This design was run with modified .lib files in place of the original ASAP7 PDK's. Gate delays, capacitances and power were changed (see the excerpt below), so these are not the results of the original ASAP7. The PDK's .lef, .gds and wire RC files are unchanged.

File: config.mk
export PLATFORM = asap7
export DESIGN_NAME = tanh_stream_driver
export DESIGN_NICKNAME = d
export VERILOG_FILES = /design/src/rtl/tanh_stream_driver.sv
export SDC_FILE = /design/constraint.sdc
export NUM_CORES = 1
export LEC_CHECK = 0
export ABC_AREA = 1
export BC_NLDM_LIB_FILES = /design/modified/asap7sc7p5t_AO_RVT_FF_nldm_211120.lib /design/modified/asap7sc7p5t_INVBUF_RVT_FF_nldm_220122.lib /design/modified/asap7sc7p5t_OA_RVT_FF_nldm_211120.lib /design/modified/asap7sc7p5t_SIMPLE_RVT_FF_nldm_211120.lib /design/modified/asap7sc7p5t_SEQ_RVT_FF_nldm_220123.lib
export BUFFER_PORTS_ARGS = -buffer_cell BUFx2_ASAP7_75t_R
export CAP_MARGIN = 40
export CELL_PAD_IN_SITES_DETAIL_PLACEMENT = 1
export CELL_PAD_IN_SITES_GLOBAL_PLACEMENT = 1
export CORE_ASPECT_RATIO = 1.4
export CORE_MARGIN = 1.2
export CORE_UTILIZATION = 40
export CORNER = BC
export CTS_BUF_LIST = BUFx16f_ASAP7_75t_R
export DETAILED_ROUTE_END_ITERATION = 8
export PLACE_DENSITY_LB_ADDON = 0.12
export SKIP_LAST_GASP = 1
export SLEW_MARGIN = 20
export SYNTH_ARGS = -nofsm -noshare
export SYNTH_HDL_FRONTEND = slang
export SYNTH_SLANG_ARGS = --single-unit
File: constraint.sdc
# times in ps, capacitances in fF
create_clock -name clock -period 256 [get_ports clock]
set_input_delay 12.8 -clock clock [delete_from_list [all_inputs] [get_ports clock]]
set_output_delay 12.8 -clock clock [all_outputs]
set_load 5 [all_outputs]
File: src/rtl/tanh_stream_driver.sv
`default_nettype none
// ---------------------------------------------------------------------------
// tanh_stream_driver : valid/ready front and back end for the tanh pipeline
// Rev 1.0
// ---------------------------------------------------------------------------
module tanh_stream_driver #(
  parameter int BITWIDTH   = 18,
  parameter int LATENCY    = 4,
  parameter int FIFO_DEPTH = 8
) (
  input  logic                clock,
  input  logic                reset,
  input  logic                in_valid,
  output logic                in_ready,
  input  logic [BITWIDTH-1:0] in_data,
  output logic [BITWIDTH-1:0] act_operand,
  input  logic [BITWIDTH-1:0] act_result,
  output logic                out_valid,
  input  logic                out_ready,
  output logic [BITWIDTH-1:0] out_data,
  output logic                busy,
  output logic [31:0]         sample_count
);

  localparam int c_addr_w   = $clog2(FIFO_DEPTH);
  localparam int c_cnt_w    = c_addr_w + 1;
  localparam int c_credit_w = $clog2(FIFO_DEPTH + LATENCY + 1);

  logic                  r_released;
  logic [LATENCY-1:0]    r_valid_pipe;
  logic [BITWIDTH-1:0]   r_mem [FIFO_DEPTH];
  logic [c_addr_w-1:0]   r_wr_ptr;
  logic [c_addr_w-1:0]   r_rd_ptr;
  logic [c_cnt_w-1:0]    r_count;
  logic [c_credit_w-1:0] w_inflight;
  logic [c_credit_w-1:0] w_credit_used;
  logic                  w_issue;
  logic                  w_push;
  logic                  w_pop;

  assign w_issue = in_valid && in_ready;
  assign w_push  = r_valid_pipe[LATENCY-1];
  assign w_pop   = out_valid && out_ready;

  // Credit counts every sample already owed a FIFO slot, so a result is never refused.
  always_comb begin
    w_inflight = '0;
    for (int i = 0; i < LATENCY; i++) begin
      w_inflight = w_inflight + c_credit_w'(r_valid_pipe[i]);
    end
    w_credit_used = c_credit_w'(r_count) + w_inflight;
    in_ready      = r_released && (w_credit_used < c_credit_w'(FIFO_DEPTH));
  end

  assign out_valid = (r_count != '0);
  assign out_data  = r_mem[r_rd_ptr];
  assign busy      = (r_valid_pipe != '0) || (r_count != '0);

  always_ff @(posedge clock or negedge reset) begin
    if (!reset) begin
      r_released  <= 1'b0;
      act_operand <= '0;
    end else begin
      r_released <= 1'b1;
      if (w_issue) begin
        act_operand <= in_data;
      end
    end
  end

  generate
    if (LATENCY == 1) begin : g_pipe_single
      always_ff @(posedge clock or negedge reset) begin
        if (!reset) begin
          r_valid_pipe <= '0;
        end else begin
          r_valid_pipe <= w_issue;
        end
      end
    end else begin : g_pipe_shift
      always_ff @(posedge clock or negedge reset) begin
        if (!reset) begin
          r_valid_pipe <= '0;
        end else begin
          r_valid_pipe <= {r_valid_pipe[LATENCY-2:0], w_issue};
        end
      end
    end
  endgenerate

  // Storage needs no reset: nothing reads an entry before it is written.
  always_ff @(posedge clock) begin
    if (w_push) begin
      r_mem[r_wr_ptr] <= act_result;
    end
  end

  always_ff @(posedge clock or negedge reset) begin
    if (!reset) begin
      r_wr_ptr     <= '0;
      r_rd_ptr     <= '0;
      r_count      <= '0;
      sample_count <= '0;
    end else begin
      if (w_push) begin
        r_wr_ptr <= r_wr_ptr + c_addr_w'(1);
      end
      if (w_pop) begin
        r_rd_ptr     <= r_rd_ptr + c_addr_w'(1);
        sample_count <= sample_count + 32'd1;
      end
      case ({w_push, w_pop})
        2'b10:   r_count <= r_count + c_cnt_w'(1);
        2'b01:   r_count <= r_count - c_cnt_w'(1);
        default: r_count <= r_count;
      endcase
    end
  end

endmodule
`default_nettype wire

File: asap7_excerpts/config.mk
# Excerpt of asap7/config.mk
# The design's config.mk overrides what is set with ?=.
export DONT_USE_CELLS          = *x1p*_ASAP7* *xp*_ASAP7*
export DONT_USE_CELLS          += SDF* ICG*
export PLACE_DENSITY ?= 0.60
export MIN_ROUTING_LAYER       ?= M2
export MIN_CLK_ROUTING_LAYER   ?= M4
export MAX_ROUTING_LAYER       ?= M7
File: asap7_excerpts/tech.lef
# Excerpt of asap7/lef/asap7_tech_1x_201209.lef
LAYER M2
  TYPE ROUTING ;
  DIRECTION HORIZONTAL ;
  WIDTH 0.018 ;
  PITCH 0.045 0.036 ;
END M2
LAYER M3
  TYPE ROUTING ;
  DIRECTION VERTICAL ;
  PITCH 0.036 ;
  WIDTH 0.018 ;
END M3
LAYER M4
  TYPE ROUTING ;
  DIRECTION HORIZONTAL ;
  PITCH 0.048 ;
  WIDTH 0.024 ;
END M4
LAYER M5
  TYPE ROUTING ;
  DIRECTION VERTICAL ;
  PITCH 0.048 ;
  WIDTH 0.024 ;
END M5
LAYER M6
  TYPE ROUTING ;
  DIRECTION HORIZONTAL ;
  PITCH 0.064 ;
  WIDTH 0.032 ;
END M6
LAYER M7
  TYPE ROUTING ;
  DIRECTION VERTICAL ;
  PITCH 0.064 ;
  WIDTH 0.032 ;
  TYPE ROUTING ;
  DIRECTION VERTICAL ;
END M7
# Excerpt of asap7/lef/asap7sc7p5t_28_R_1x_220121a.lef
SITE asap7sc7p5t
  CLASS CORE ;
  SIZE 0.054 BY 0.270 ;
END asap7sc7p5t
File: asap7_excerpts/setRC.tcl
# Excerpt of asap7/setRC.tcl
# kohm/um and fF/um, for estimates until the routed wires are extracted.
set_layer_rc -layer M2 -resistance 4.62311E-02 -capacitance 1.84542E-01
set_layer_rc -layer M3 -resistance 3.63251E-02 -capacitance 1.53955E-01
set_layer_rc -layer M4 -resistance 2.03083E-02 -capacitance 1.89434E-01
set_layer_rc -layer M5 -resistance 1.93005E-02 -capacitance 1.71593E-01
set_layer_rc -layer M6 -resistance 1.18619E-02 -capacitance 1.76146E-01
set_layer_rc -layer M7 -resistance 1.25311E-02 -capacitance 1.47030E-01
set_wire_rc -signal -resistance 3.23151E-02 -capacitance 1.73323E-01
set_wire_rc -clock -resistance 5.13971E-02 -capacitance 1.44549E-01
File: asap7_excerpts/modified/cells.lib
/* modified .lib (not the original values) */
/* Excerpt of the modified library that the flow read. Cells: for some kinds of gate, the type with
   the most instances after synthesis. Some cells of the worst setup path after layout are included.
   Delay tables are given for some arcs of that path, cut to the rows and columns near its slews and
   loads. Of an arc's conditions, only those that set its delay on the path are kept. The other
   tables are samples, cut to their first index points. All files have the units and conditions of
   the first. Everything else is left out. */
/* /design/modified/asap7sc7p5t_AO_RVT_FF_nldm_211120.lib (modified) */
library (asap7sc7p5t_AO_RVT_FF_nldm_211120) {
  delay_model : table_lookup;
  capacitive_load_unit (1,ff);
  leakage_power_unit : "1pW";
  time_unit : "1ps";
  voltage_unit : "1V";
  nom_voltage : 0.77;
  lu_table_template (delay_template_7x7_x1) {
    variable_1 : input_net_transition;
    variable_2 : total_output_net_capacitance;
  }
  cell (AO21x1_ASAP7_75t_R) {
    area : 0.08748;
    leakage_power () {
      value : 68.8927;
    }
    pin (Y) {
      direction : output;
      function : "(A1 * A2) + (B)";
      max_capacitance : 46.08;
    }
    pin (A1) {
      direction : input;
      capacitance : 0.582808;
      rise_capacitance : 0.582808;
      fall_capacitance : 0.574901;
    }
    pin (A2) {
      direction : input;
      capacitance : 0.596123;
      rise_capacitance : 0.596123;
      fall_capacitance : 0.595961;
    }
    pin (B) {
      direction : input;
      capacitance : 0.596395;
      rise_capacitance : 0.589209;
      fall_capacitance : 0.596395;
    }
  }
  cell (AOI22x1_ASAP7_75t_R) {
    area : 0.1458;
    pin (Y) {
      direction : output;
      function : "(!A1 * !B1) + (!A1 * !B2) + (!A2 * !B1) + (!A2 * !B2)";
      max_capacitance : 46.08;
      timing () {
        related_pin : "B1";
        timing_sense : negative_unate;
        timing_type : combinational;
        when : "(!A1 * !A2 * B2)";
        cell_fall (delay_template_7x7_x1) {
          index_1 ("5, 10");
          index_2 ("1.44, 2.88, 5.76");
          values ( \
            "9.43497, 12.595, 18.8497", \
            "10.504, 13.666, 19.9451" \
          );
        }
      }
    }
    pin (A1) {
      direction : input;
      capacitance : 1.12698;
      rise_capacitance : 1.12698;
      fall_capacitance : 1.111;
    }
    pin (A2) {
      direction : input;
      capacitance : 1.25486;
      rise_capacitance : 1.25486;
      fall_capacitance : 1.25446;
    }
    pin (B1) {
      direction : input;
      capacitance : 1.037;
      rise_capacitance : 1.03631;
      fall_capacitance : 1.037;
    }
    pin (B2) {
      direction : input;
      capacitance : 1.17365;
      rise_capacitance : 1.15991;
      fall_capacitance : 1.17365;
    }
  }
}
/* /design/modified/asap7sc7p5t_INVBUF_RVT_FF_nldm_220122.lib (modified) */
library (asap7sc7p5t_INVBUF_RVT_FF_nldm_211120) {
  lu_table_template (delay_template_7x7_x1) {
    variable_1 : input_net_transition;
    variable_2 : total_output_net_capacitance;
  }
  cell (BUFx2_ASAP7_75t_R) {
    area : 0.0729;
    leakage_power () {
      value : 57.4059;
    }
    pin (Y) {
      direction : output;
      function : "A";
      max_capacitance : 92.16;
    }
    pin (A) {
      direction : input;
      capacitance : 0.738614;
      rise_capacitance : 0.738614;
      fall_capacitance : 0.738184;
    }
  }
  cell (BUFx3_ASAP7_75t_R) {
    area : 0.08748;
    pin (Y) {
      direction : output;
      function : "A";
      max_capacitance : 92.16;
      timing () {
        related_pin : "A";
        timing_sense : positive_unate;
        timing_type : combinational;
        cell_fall (delay_template_7x7_x1) {
          index_1 ("20, 40, 80");
          index_2 ("2.88, 5.76");
          values ( \
            "19.2206, 22.0438", \
            "24.1212, 27.0697", \
            "30.9904, 34.1068" \
          );
        }
      }
    }
    pin (A) {
      direction : input;
      capacitance : 0.887697;
      rise_capacitance : 0.887508;
      fall_capacitance : 0.887697;
    }
  }
  cell (INVx1_ASAP7_75t_R) {
    area : 0.04374;
    leakage_power () {
      value : 29.0284;
    }
    pin (Y) {
      direction : output;
      function : "!A";
      max_capacitance : 46.08;
    }
    pin (A) {
      direction : input;
      capacitance : 0.909342;
      rise_capacitance : 0.909292;
      fall_capacitance : 0.909342;
    }
  }
  cell (INVx2_ASAP7_75t_R) {
    area : 0.05832;
    pin (Y) {
      direction : output;
      function : "!A";
      max_capacitance : 92.16;
      timing () {
        related_pin : "A";
        timing_sense : negative_unate;
        timing_type : combinational;
        cell_rise (delay_template_7x7_x1) {
          index_1 ("40, 80");
          index_2 ("1.44, 2.88, 5.76");
          values ( \
            "13.9421, 18.9879, 26.8733", \
            "18.723, 25.6085, 36.11" \
          );
        }
      }
    }
    pin (A) {
      direction : input;
      capacitance : 1.7562;
      rise_capacitance : 1.75492;
      fall_capacitance : 1.7562;
    }
  }
}
/* /design/modified/asap7sc7p5t_OA_RVT_FF_nldm_211120.lib (modified) */
library (asap7sc7p5t_OA_RVT_FF_nldm_211120) {
  lu_table_template (delay_template_7x7_x1) {
    variable_1 : input_net_transition;
    variable_2 : total_output_net_capacitance;
  }
  power_lut_template (power_template_7x7_x1) {
    variable_1 : input_transition_time;
    variable_2 : total_output_net_capacitance;
  }
  cell (OA21x2_ASAP7_75t_R) {
    area : 0.10206;
    leakage_power () {
      value : 118.393;
    }
    pin (Y) {
      direction : output;
      function : "(A1 * B) + (A2 * B)";
      max_capacitance : 92.16;
      timing () {
        related_pin : "B";
        timing_sense : positive_unate;
        timing_type : combinational;
        when : "(A1 * !A2)";
        cell_rise (delay_template_7x7_x1) {
          index_1 ("5, 10, 20");
          index_2 ("1.44, 2.88");
          values ( \
            "14.2741, 16.5189", \
            "15.0821, 17.3254", \
            "16.6598, 18.9" \
          );
        }
      }
      internal_power () {
        related_pin : "B";
        when : "(!A1 * A2)";
        rise_power (power_template_7x7_x1) {
          index_1 ("5, 10");
          index_2 ("1.44, 2.88");
          values ( \
            "0.205623, 0.215139", \
            "0.200036, 0.20892" \
          );
        }
      }
    }
    pin (A1) {
      direction : input;
      capacitance : 0.803864;
      rise_capacitance : 0.793156;
      fall_capacitance : 0.803864;
    }
    pin (A2) {
      direction : input;
      capacitance : 0.843037;
      rise_capacitance : 0.843037;
      fall_capacitance : 0.842947;
    }
    pin (B) {
      direction : input;
      capacitance : 0.827217;
      rise_capacitance : 0.827217;
      fall_capacitance : 0.818028;
    }
  }
}
/* /design/modified/asap7sc7p5t_SIMPLE_RVT_FF_nldm_211120.lib (modified) */
library (asap7sc7p5t_SIMPLE_RVT_FF_nldm_250407) {
  lu_table_template (delay_template_7x7) {
    variable_1 : input_net_transition;
    variable_2 : total_output_net_capacitance;
  }
  power_lut_template (power_template_7x7) {
    variable_1 : input_transition_time;
    variable_2 : total_output_net_capacitance;
  }
  cell (AND3x1_ASAP7_75t_R) {
    area : 0.08748;
    cell_leakage_power : 43.848;
    leakage_power () {
      value : 43.848;
    }
    pin (Y) {
      direction : output;
      function : "(A * B * C)";
      max_capacitance : 46.08;
      timing () {
        related_pin : "A";
        timing_sense : positive_unate;
        timing_type : combinational;
        cell_rise (delay_template_7x7) {
          index_1 ("5, 10");
          index_2 ("0.72, 1.44, 2.88");
          values ( \
            "13.9499, 16.2171, 20.0886", \
            "15.062, 17.3167, 21.1821" \
          );
        }
      }
    }
    pin (A) {
      direction : input;
      capacitance : 0.620656;
      rise_capacitance : 0.619801;
      fall_capacitance : 0.620656;
    }
    pin (B) {
      direction : input;
      capacitance : 0.581825;
      rise_capacitance : 0.581825;
      fall_capacitance : 0.571212;
    }
    pin (C) {
      direction : input;
      capacitance : 0.613146;
      rise_capacitance : 0.613146;
      fall_capacitance : 0.601804;
    }
  }
  cell (FAx1_ASAP7_75t_R) {
    area : 0.20412;
    cell_leakage_power : 123.615;
    leakage_power () {
      value : 123.615;
    }
    pin (CON) {
      direction : output;
      function : "(!A * !B) + (!A * !CI) + (!B * !CI)";
      max_capacitance : 46.08;
      timing () {
        related_pin : "A";
        timing_sense : negative_unate;
        timing_type : combinational;
        cell_rise (delay_template_7x7) {
          index_1 ("5, 10, 20");
          index_2 ("0.72, 1.44");
          values ( \
            "15.3102, 19.4303", \
            "16.7864, 20.9204", \
            "19.4868, 23.6205" \
          );
        }
      }
    }
    pin (SN) {
      direction : output;
      function : "(A * B * !CI) + (A * !B * CI) + (!A * B * CI) + (!A * !B * !CI)";
      max_capacitance : 46.08;
    }
    pin (A) {
      direction : input;
      capacitance : 1.96155;
      rise_capacitance : 1.96155;
      fall_capacitance : 1.95974;
    }
    pin (B) {
      direction : input;
      capacitance : 2.1523;
      rise_capacitance : 2.14916;
      fall_capacitance : 2.1523;
    }
    pin (CI) {
      direction : input;
      capacitance : 1.58524;
      rise_capacitance : 1.58308;
      fall_capacitance : 1.58524;
    }
  }
  cell (NAND2x1_ASAP7_75t_R) {
    area : 0.08748;
    cell_leakage_power : 44.5439;
    leakage_power () {
      value : 44.5439;
    }
    pin (Y) {
      direction : output;
      function : "(!A) + (!B)";
      max_capacitance : 46.08;
      timing () {
        related_pin : "A";
        timing_sense : negative_unate;
        timing_type : combinational;
        cell_rise (delay_template_7x7) {
          index_1 ("5, 10");
          index_2 ("0.72, 1.44");
          values ( \
            "9.30593, 11.7086", \
            "11.2728, 13.6898" \
          );
        }
      }
      internal_power () {
        related_pin : "B";
        rise_power (power_template_7x7) {
          index_1 ("5, 10");
          index_2 ("0.72, 1.44, 2.88");
          values ( \
            "0.277121, 0.302983, 0.326646", \
            "0.252751, 0.275189, 0.301287" \
          );
        }
      }
    }
    pin (A) {
      direction : input;
      capacitance : 1.15451;
      rise_capacitance : 1.15451;
      fall_capacitance : 1.11848;
    }
    pin (B) {
      direction : input;
      capacitance : 1.15619;
      rise_capacitance : 1.15447;
      fall_capacitance : 1.15619;
    }
  }
  cell (NOR2x1_ASAP7_75t_R) {
    area : 0.08748;
    cell_leakage_power : 30.7348;
    leakage_power () {
      value : 30.7348;
    }
    pin (Y) {
      direction : output;
      function : "(!A * !B)";
      max_capacitance : 46.08;
    }
    pin (A) {
      direction : input;
      capacitance : 1.11123;
      rise_capacitance : 1.07381;
      fall_capacitance : 1.11123;
    }
    pin (B) {
      direction : input;
      capacitance : 1.12627;
      rise_capacitance : 1.12627;
      fall_capacitance : 1.12427;
    }
  }
  cell (NOR2x2_ASAP7_75t_R) {
    area : 0.1458;
    pin (Y) {
      direction : output;
      function : "(!A * !B)";
      max_capacitance : 92.16;
      timing () {
        related_pin : "A";
        timing_sense : negative_unate;
        timing_type : combinational;
        cell_fall (delay_template_7x7) {
          index_1 ("10, 20, 40");
          index_2 ("2.88, 5.76, 11.52");
          values ( \
            "10.7777, 14.4345, 21.5818", \
            "13.671, 17.7323, 24.9328", \
            "17.6489, 22.9186, 31.4901" \
          );
        }
      }
    }
    pin (A) {
      direction : input;
      capacitance : 2.15048;
      rise_capacitance : 2.07956;
      fall_capacitance : 2.15048;
    }
    pin (B) {
      direction : input;
      capacitance : 2.27111;
      rise_capacitance : 2.27111;
      fall_capacitance : 2.26681;
    }
  }
  cell (OR5x1_ASAP7_75t_R) {
    area : 0.11664;
    cell_leakage_power : 53.2416;
    leakage_power () {
      value : 53.2416;
    }
    pin (Y) {
      direction : output;
      function : "(A) + (B) + (C) + (D) + (E)";
      max_capacitance : 46.08;
      timing () {
        related_pin : "A";
        timing_sense : positive_unate;
        timing_type : combinational;
        cell_rise (delay_template_7x7) {
          index_1 ("5, 10, 20");
          index_2 ("0.72, 1.44");
          values ( \
            "12.6812, 14.9468", \
            "14.2881, 16.5534", \
            "16.9462, 19.2359" \
          );
        }
      }
    }
    pin (A) {
      direction : input;
      capacitance : 0.703502;
      rise_capacitance : 0.703502;
      fall_capacitance : 0.701141;
    }
    pin (B) {
      direction : input;
      capacitance : 0.647873;
      rise_capacitance : 0.633744;
      fall_capacitance : 0.647873;
    }
    pin (C) {
      direction : input;
      capacitance : 0.645388;
      rise_capacitance : 0.630573;
      fall_capacitance : 0.645388;
    }
    pin (D) {
      direction : input;
      capacitance : 0.645891;
      rise_capacitance : 0.629926;
      fall_capacitance : 0.645891;
    }
    pin (E) {
      direction : input;
      capacitance : 0.696445;
      rise_capacitance : 0.679463;
      fall_capacitance : 0.696445;
    }
  }
  cell (TIEHIx1_ASAP7_75t_R) {
    area : 0.04374;
    cell_leakage_power : 0.518908;
    leakage_power () {
      value : 0.518908;
    }
    pin (H) {
      direction : output;
      function : "1";
    }
  }
  cell (XOR2x2_ASAP7_75t_R) {
    area : 0.16038;
    cell_leakage_power : 78.86;
    leakage_power () {
      value : 78.86;
    }
    pin (Y) {
      direction : output;
      function : "(A * !B) + (!A * B)";
      max_capacitance : 92.16;
      timing () {
        related_pin : "A";
        timing_sense : non_unate;
        timing_type : combinational;
        cell_rise (delay_template_7x7) {
          index_1 ("5, 10, 20");
          index_2 ("1.44, 2.88");
          values ( \
            "28.1651, 31.3172", \
            "29.9542, 33.1114", \
            "33.0656, 36.2255" \
          );
        }
      }
    }
    pin (A) {
      direction : input;
      capacitance : 1.32445;
      rise_capacitance : 1.2219;
      fall_capacitance : 1.32445;
    }
    pin (B) {
      direction : input;
      capacitance : 1.43871;
      rise_capacitance : 1.43871;
      fall_capacitance : 1.43002;
    }
  }
}
/* /design/modified/asap7sc7p5t_SEQ_RVT_FF_nldm_220123.lib (modified) */
library (asap7sc7p5t_SEQ_RVT_FF_nldm_220123) {
  lu_table_template (delay_template_7x7) {
    variable_1 : input_net_transition;
    variable_2 : total_output_net_capacitance;
  }
  power_lut_template (passive_power_template_7x1) {
    variable_1 : input_transition_time;
  }
  cell (DFFASRHQNx1_ASAP7_75t_R) {
    area : 0.37908;
    pin (QN) {
      direction : output;
      function : "IQN";
      max_capacitance : 46.08;
      timing () {
        related_pin : "CLK";
        timing_sense : non_unate;
        timing_type : rising_edge;
        cell_fall (delay_template_7x7) {
          index_1 ("5, 10, 20");
          index_2 ("2.88, 5.76");
          values ( \
            "54.7052, 65.9762", \
            "56.5046, 67.7721", \
            "59.7859, 71.0541" \
          );
        }
      }
    }
    pin (CLK) {
      direction : input;
      capacitance : 0.669192;
      rise_capacitance : 0.669192;
      fall_capacitance : 0.668934;
    }
    pin (D) {
      direction : input;
      capacitance : 0.829161;
      rise_capacitance : 0.829161;
      fall_capacitance : 0.82528;
    }
    pin (RESETN) {
      direction : input;
      capacitance : 1.06787;
      rise_capacitance : 1.06787;
      fall_capacitance : 1.0644;
    }
    pin (SETN) {
      direction : input;
      capacitance : 1.54873;
      rise_capacitance : 1.54561;
      fall_capacitance : 1.54873;
    }
    ff (IQN,IQNN) {
      clear : "!SETN";
      clocked_on : "CLK";
      next_state : "!D";
      preset : "!RESETN";
    }
  }
  cell (DFFHQNx1_ASAP7_75t_R) {
    area : 0.2916;
    leakage_power () {
      value : 100.968;
    }
    pin (QN) {
      direction : output;
      function : "IQN";
      max_capacitance : 46.08;
    }
    pin (CLK) {
      direction : input;
      capacitance : 0.694273;
      rise_capacitance : 0.688207;
      fall_capacitance : 0.694273;
      internal_power () {
        when : "(!D * !QN)";
        fall_power (passive_power_template_7x1) {
          index_1 ("5, 10, 20");
          values ( \
            "0.883225, 0.876096, 0.86975" \
          );
        }
      }
    }
    pin (D) {
      direction : input;
      capacitance : 0.826395;
      rise_capacitance : 0.826395;
      fall_capacitance : 0.82361;
    }
    ff (IQN,IQNN) {
      clocked_on : "CLK";
      next_state : "!D";
    }
  }
}
Results with the modified .lib:
# Cells and area after synthesis, for the excerpt's cell types
[synth_cell_usage] lib_cell="OA21x2" n=205 area_um2=20.922
[synth_cell_usage] lib_cell="NAND2x1" n=153 area_um2=13.384
[synth_cell_usage] lib_cell="DFFHQNx1" n=144 area_um2=41.990
[synth_cell_usage] lib_cell="INVx1" n=83 area_um2=3.630
[synth_cell_usage] lib_cell="AO21x1" n=78 area_um2=6.823
[synth_cell_usage] lib_cell="DFFASRHQNx1" n=65 area_um2=24.640
[synth_cell_usage] lib_cell="NOR2x1" n=47 area_um2=4.112
[synth_cell_usage] lib_cell="BUFx2" n=41 area_um2=2.989
[synth_cell_usage] lib_cell="AND3x1" n=40 area_um2=3.499
[synth_cell_usage] lib_cell="XOR2x2" n=25 area_um2=4.010
[synth_cell_usage] lib_cell="NOR2x2" n=20 area_um2=2.916
[synth_cell_usage] lib_cell="AOI22x1" n=15 area_um2=2.187
[synth_cell_usage] lib_cell="BUFx3" n=11 area_um2=0.962
[synth_cell_usage] lib_cell="INVx2" n=4 area_um2=0.233
[synth_cell_usage] lib_cell="FAx1" n=2 area_um2=0.408
[synth_cell_usage] lib_cell="OR5x1" n=1 area_um2=0.117
[synth_cell_usage] lib_cell="TIEHIx1" n=1 area_um2=0.044
[synth_cell_usage] lib_cell="other types (13)" n=88 area_um2=10.716
[synth_cell_usage] lib_cell="total" n=1023 area_um2=143.584

# Slew, load and delay along the final worst setup path
# Extracted parasitics: loads include the wires, and delays are computed at the effective capacitance, not at the whole load.
[layout_launch] kind="reg-to-output" launch_clock_arrival_ps=59.1
[layout_path_arcs] lib_cell="DFFASRHQNx1" pins="CLK to QN" edges="rise to fall" input_wire_delay_ps=0.0 input_transition_ps=17.7 output_load_fF=4.47 arc_delay_ps=65.1 out_arrival_ps=124.1
[layout_path_arcs] lib_cell="INVx2" pins="A to Y" edges="fall to rise" input_wire_delay_ps=0.4 input_transition_ps=42.4 output_load_fF=3.27 arc_delay_ps=20.3 out_arrival_ps=144.9
[layout_path_arcs] lib_cell="NOR2x2" pins="A to Y" edges="rise to fall" input_wire_delay_ps=0.3 input_transition_ps=25.4 output_load_fF=3.71 arc_delay_ps=15.8 out_arrival_ps=161.0
[layout_path_arcs] lib_cell="INVx4" pins="A to Y" edges="fall to rise" input_wire_delay_ps=0.5 input_transition_ps=18.3 output_load_fF=10.46 arc_delay_ps=17.9 out_arrival_ps=179.4
[layout_path_arcs] lib_cell="BUFx6f" pins="A to Y" edges="rise to rise" input_wire_delay_ps=0.8 input_transition_ps=27.0 output_load_fF=9.37 arc_delay_ps=20.1 out_arrival_ps=200.2
[layout_path_arcs] lib_cell="OA21x2" pins="A1 to Y" edges="rise to rise" input_wire_delay_ps=1.6 input_transition_ps=15.6 output_load_fF=0.89 arc_delay_ps=15.7 out_arrival_ps=217.5
[layout_path_arcs] lib_cell="OA21x2" pins="B to Y" edges="rise to rise" input_wire_delay_ps=0.1 input_transition_ps=7.3 output_load_fF=1.19 arc_delay_ps=14.2 out_arrival_ps=231.8
[layout_path_arcs] lib_cell="AOI22x1" pins="B1 to Y" edges="rise to fall" input_wire_delay_ps=0.1 input_transition_ps=7.3 output_load_fF=2.80 arc_delay_ps=12.6 out_arrival_ps=244.6
[layout_path_arcs] lib_cell="BUFx3" pins="A to Y" edges="fall to fall" input_wire_delay_ps=0.9 input_transition_ps=22.5 output_load_fF=5.35 arc_delay_ps=21.9 out_arrival_ps=267.4
[layout_path_end] arrival_time_ps=268.2 required_time_ps=243.2 slack_ps=-25.0

Results with the modified .lib:
==> results.yml <==
status:
  status: "complete, but fails checks"
  failed_checks: "setup timing"
floorplanning:
  die_h_um: 24.82
  fp.dieW_um: 18.41
  dieArea_sq_um: 456.9
  core_area_sq_um: 352.7
  io_pins: 111
  initial_core_util: 0.4071
  row_count: 82
synth:
  synth_area_leaders: "DFFHQNx1 29%, DFFASRHQNx1 17%, OA21x2 15%, NAND2x1 9.3%, AO21x1 4.8%"
  synth_area_sq_um: 143.6
  postSynthAreaPerCell_sq_um: 0.1404
  synthCells: 1023
  ys.warnings.count: 1
  synth-seq-area-share: 0.4641
  yosysUniqueCellTypes: 30
  ys.flop_type: "DFFHQNx1"
  synth.largest_area_cell: "DFFHQNx1"
  ys_seq_elements: 209
  async_reset_ff_frac: 0.3110
  yosys.area.top_type_share: 0.2924
timing:
  relSlewSlack: 0.6063
  setup_violations: 19
  clock.fmax_mhz: 3559
  finClkSkew_ps: 7.010
  final_max_slew_viol_count: 0
  period_needed_ps: 281.0
  rsz0062_at_grt: "yes"
  tightest_slew_ps: 126.0
  fin_ws_ps: -25.00
  finalHoldViolations: 0
  whs_ps: 2.396
  fin_crit_sh: 1.098
global_routing:
  grt_max_degree: 38
  grt_pass1_wl_um: 5130
  globalRouteOverflowTotal: 0
  grt_usage: 0.08591
  grt_pass1_vias: 9840
pwr:
  leakage_nw: 71.84
  power-per-cell-area_mw_per_mm2: 41420
  ir_drop_uv: 16120
routing:
  first_iter_violations: 159
  drc: 0
  dr_wl_m4_um: 200
  finalWirelength_um: 3292
  drt_first_pass_iters: 3
  drt-m2-wl_um: 1312
  vias_per_cell: 6.614
  routedWlPerCell_um: 2.198
  vias: 9908
  route.antenna.remaining_nets: 0
  wl_m3_um: 1717
worst_setup_path:
  cp_slowest_cell: "DFFASRHQNx1"
  worstSetupEndpointType: "output pin"
  crit_path_max_fanout: 8
  path_common_cell: "OA21x2"
  critPathMaxStageDelay_ps: 65
  cp-start-kind: "flip-flop"
  crit_chain: "INVx2 -> NOR2x2 -> INVx4 -> BUFx6f -> OA21x2 -> OA21x2 -> AOI22x1 -> BUFx3"
  required_ps: 243
  critical_path_class: "flip-flop to output pin"
  cp.arrival_ps: 268
placement:
  dpl_cell_area_sq_um: 157.9
  dp_hpwl_um: 2068
  io_buffer_count: 110
  gp_congestion: 0.5263
layout:
  fillers: 2325
  final_util: 0.4957
  syn_to_final_growth_pct: 21.77
  nets: 1370
  design_area_sq_um: 174.8
  regArea_sq_um: 66.63
  antennaDiodeCount: 0
  drive_gt1_frac: 0.4490
  multi_input_area_sq_um: 68.31
min_path:
  min_path_type: "input port to flip-flop"
job:
  maxCapViolCount: 0
clocking:
  cts-root-buf: "BUFx16f"
  clk_pin_slew_ps: 18
  cts_tree: "built"
  clockBufferDepth: 3
  clock_sinks: 209
  h-tree-depth: 1
  cts_buffers: 12
  clk_latency_ps: 61
## per-stage QoR
step | setup WS, ps | total power [mW] | setup TNS (ps) | instances
finish | -25.00 | 7.241 | -358.4 | 1498
global route | -38.41 | 7.475 | -665.1 | 1498
CTS | -27.03 | 7.249 | -384.9 | 1490
detailed placement | 21.59 | 6.036 | 0 | 1341
global placement | 24.14 | 6.017 | 0 | 1341
floorplan | 5.369 | 5.542 | 0 | 1088
## area by class of cell
| cell class | instances | area share |
|---|---|---|
| clock buffers | 14 | 0.02568 |
| clock inverters | 6 | 0.002835 |
| multi-input cells | 668 | 0.3907 |
| repair buffers | 282 | 0.1324 |
| inverters | 89 | 0.02343 |
| flip-flops and latches | 209 | 0.3811 |
| well taps | 164 | 0.02735 |
| tie cells | 66 | 0.01651 |
## kinds of logic after synthesis
kind of cell | after synthesis | synth area share
XOR/XNOR | 25 | 0.02792
AO/OA/AOI/OAI | 340 | 0.2460
buffers and inverters | 145 | 0.06194
other | 1 | 0.0003046
flip-flops | 209 | 0.4641
AND/OR/NAND/NOR | 301 | 0.1969
adder cells (fa/ha/maj) | 2 | 0.002843
## what timing repair did
action	in CTS	in global routing
setup endpoints to repair	19	19
gates cloned	5	1
endpoints found under the hold margin	182	3
pin swaps	4	7
gates resized for setup	50	9
hold buffers	116	3
setup buffers	8	4
## path summary, 6_finish.rpt
check,depth (start not counted),slack (ps),endpoint,start
max,8,-25,out_data[17],r_rd_ptr[0]
min,4,2,r_mem[7][10],act_result[10]
max reg2reg,9,1,act_operand[13],r_valid_pipe[1]
min reg2reg,1,49,sample_count[3],sample_count[3]
max in group asynchronous,5,210,r_wr_ptr[1],reset
min in group asynchronous,5,3,sample_count[8],reset
## sequential cells by signal, summed over array words and instances, names as in the netlist
signal / cells
act_operand: 18
r_count: 4
r_mem: 144
r_rd_ptr: 3
r_released: 1
r_valid_pipe: 4
r_wr_ptr: 3
sample_count: 32
## layer usage
metal | vias up | global-route usage | share of wire
M1 | 3897 | - | -
M2 | 5632 | 0.1879 | 0.40
M3 | 323 | 0.1913 | 0.52
M4 | 56 | 0.02182 | 0.061
M5 | 0 | 0.01339 | 0.019
M6 | 0 | 0 | 0
M7 | - | 0 | 0
## power by group
| group | total [mW] | internal, mW | switching (mW) |
|---|---|---|---|
| clock | 1.01 | 0.431 | 0.576 |
| combinational | 3.35 | 1.59 | 1.76 |
| sequential | 2.88 | 2.49 | 0.391 |
| total | 7.24 | 4.51 | 2.73 |
## cell usage after synthesis (4+ instances only)
library cell	n
OAI21x1	6
DFFHQNx1	144
AOI21x1	28
NOR2x2	20
AND4x1	10
BUFx2	41
AND3x1	40
XOR2x2	25
BUFx3	11
NOR2x1	47
NAND2x1	153
AOI22x1	15
OA21x2	205
INVx2	4
DFFASRHQNx1	65
NAND2x2	8
INVx1	83
AND2x2	20
AO21x1	78
## critical path: cells and delay by family (launching register included)
kind | cells | cell delay, ps
AOI/OAI and AO/OA | 3 | 43
buffers and inverters | 4 | 80
DFF | 1 | 65
and+or+nand+nor | 1 | 16
## placed cells by master, fill, tap and decap left out
| cell | count |
|---|---|
| BUFx2 | 212 |
| OA21x2 | 205 |
| NAND2x1 | 153 |
| DFFHQNx1 | 144 |
| INVx1 | 82 |
| AO21x1 | 78 |
| TIEHIx1 | 66 |
| DFFASRHQNx1 | 65 |
| BUFx3 | 48 |
| NOR2x1 | 42 |
| AND3x1 | 40 |
| AOI21x1 | 28 |
| NOR2x2 | 25 |
| XOR2x2 | 25 |
| AND2x2 | 20 |
| AOI22x1 | 15 |
| BUFx6f | 15 |
| BUFx16f | 14 |
| AND4x1 | 10 |
| NAND2x2 | 8 |
| INVx2 | 6 |
| OAI21x1 | 6 |
| INVx4 | 4 |
| OA221x2 | 3 |
| OA22x2 | 3 |
| INVx5 | 3 |
| BUFx12f | 3 |
| OAI22x1 | 2 |
| FAx1 | 2 |
| BUFx4 | 2 |
| OR5x1 | 1 |
| AND2x4 | 1 |
| NAND3x1 | 1 |
| BUFx10 | 1 |
| BUFx4f | 1 |
No activity file was read; power rests on OpenSTA's default activity.
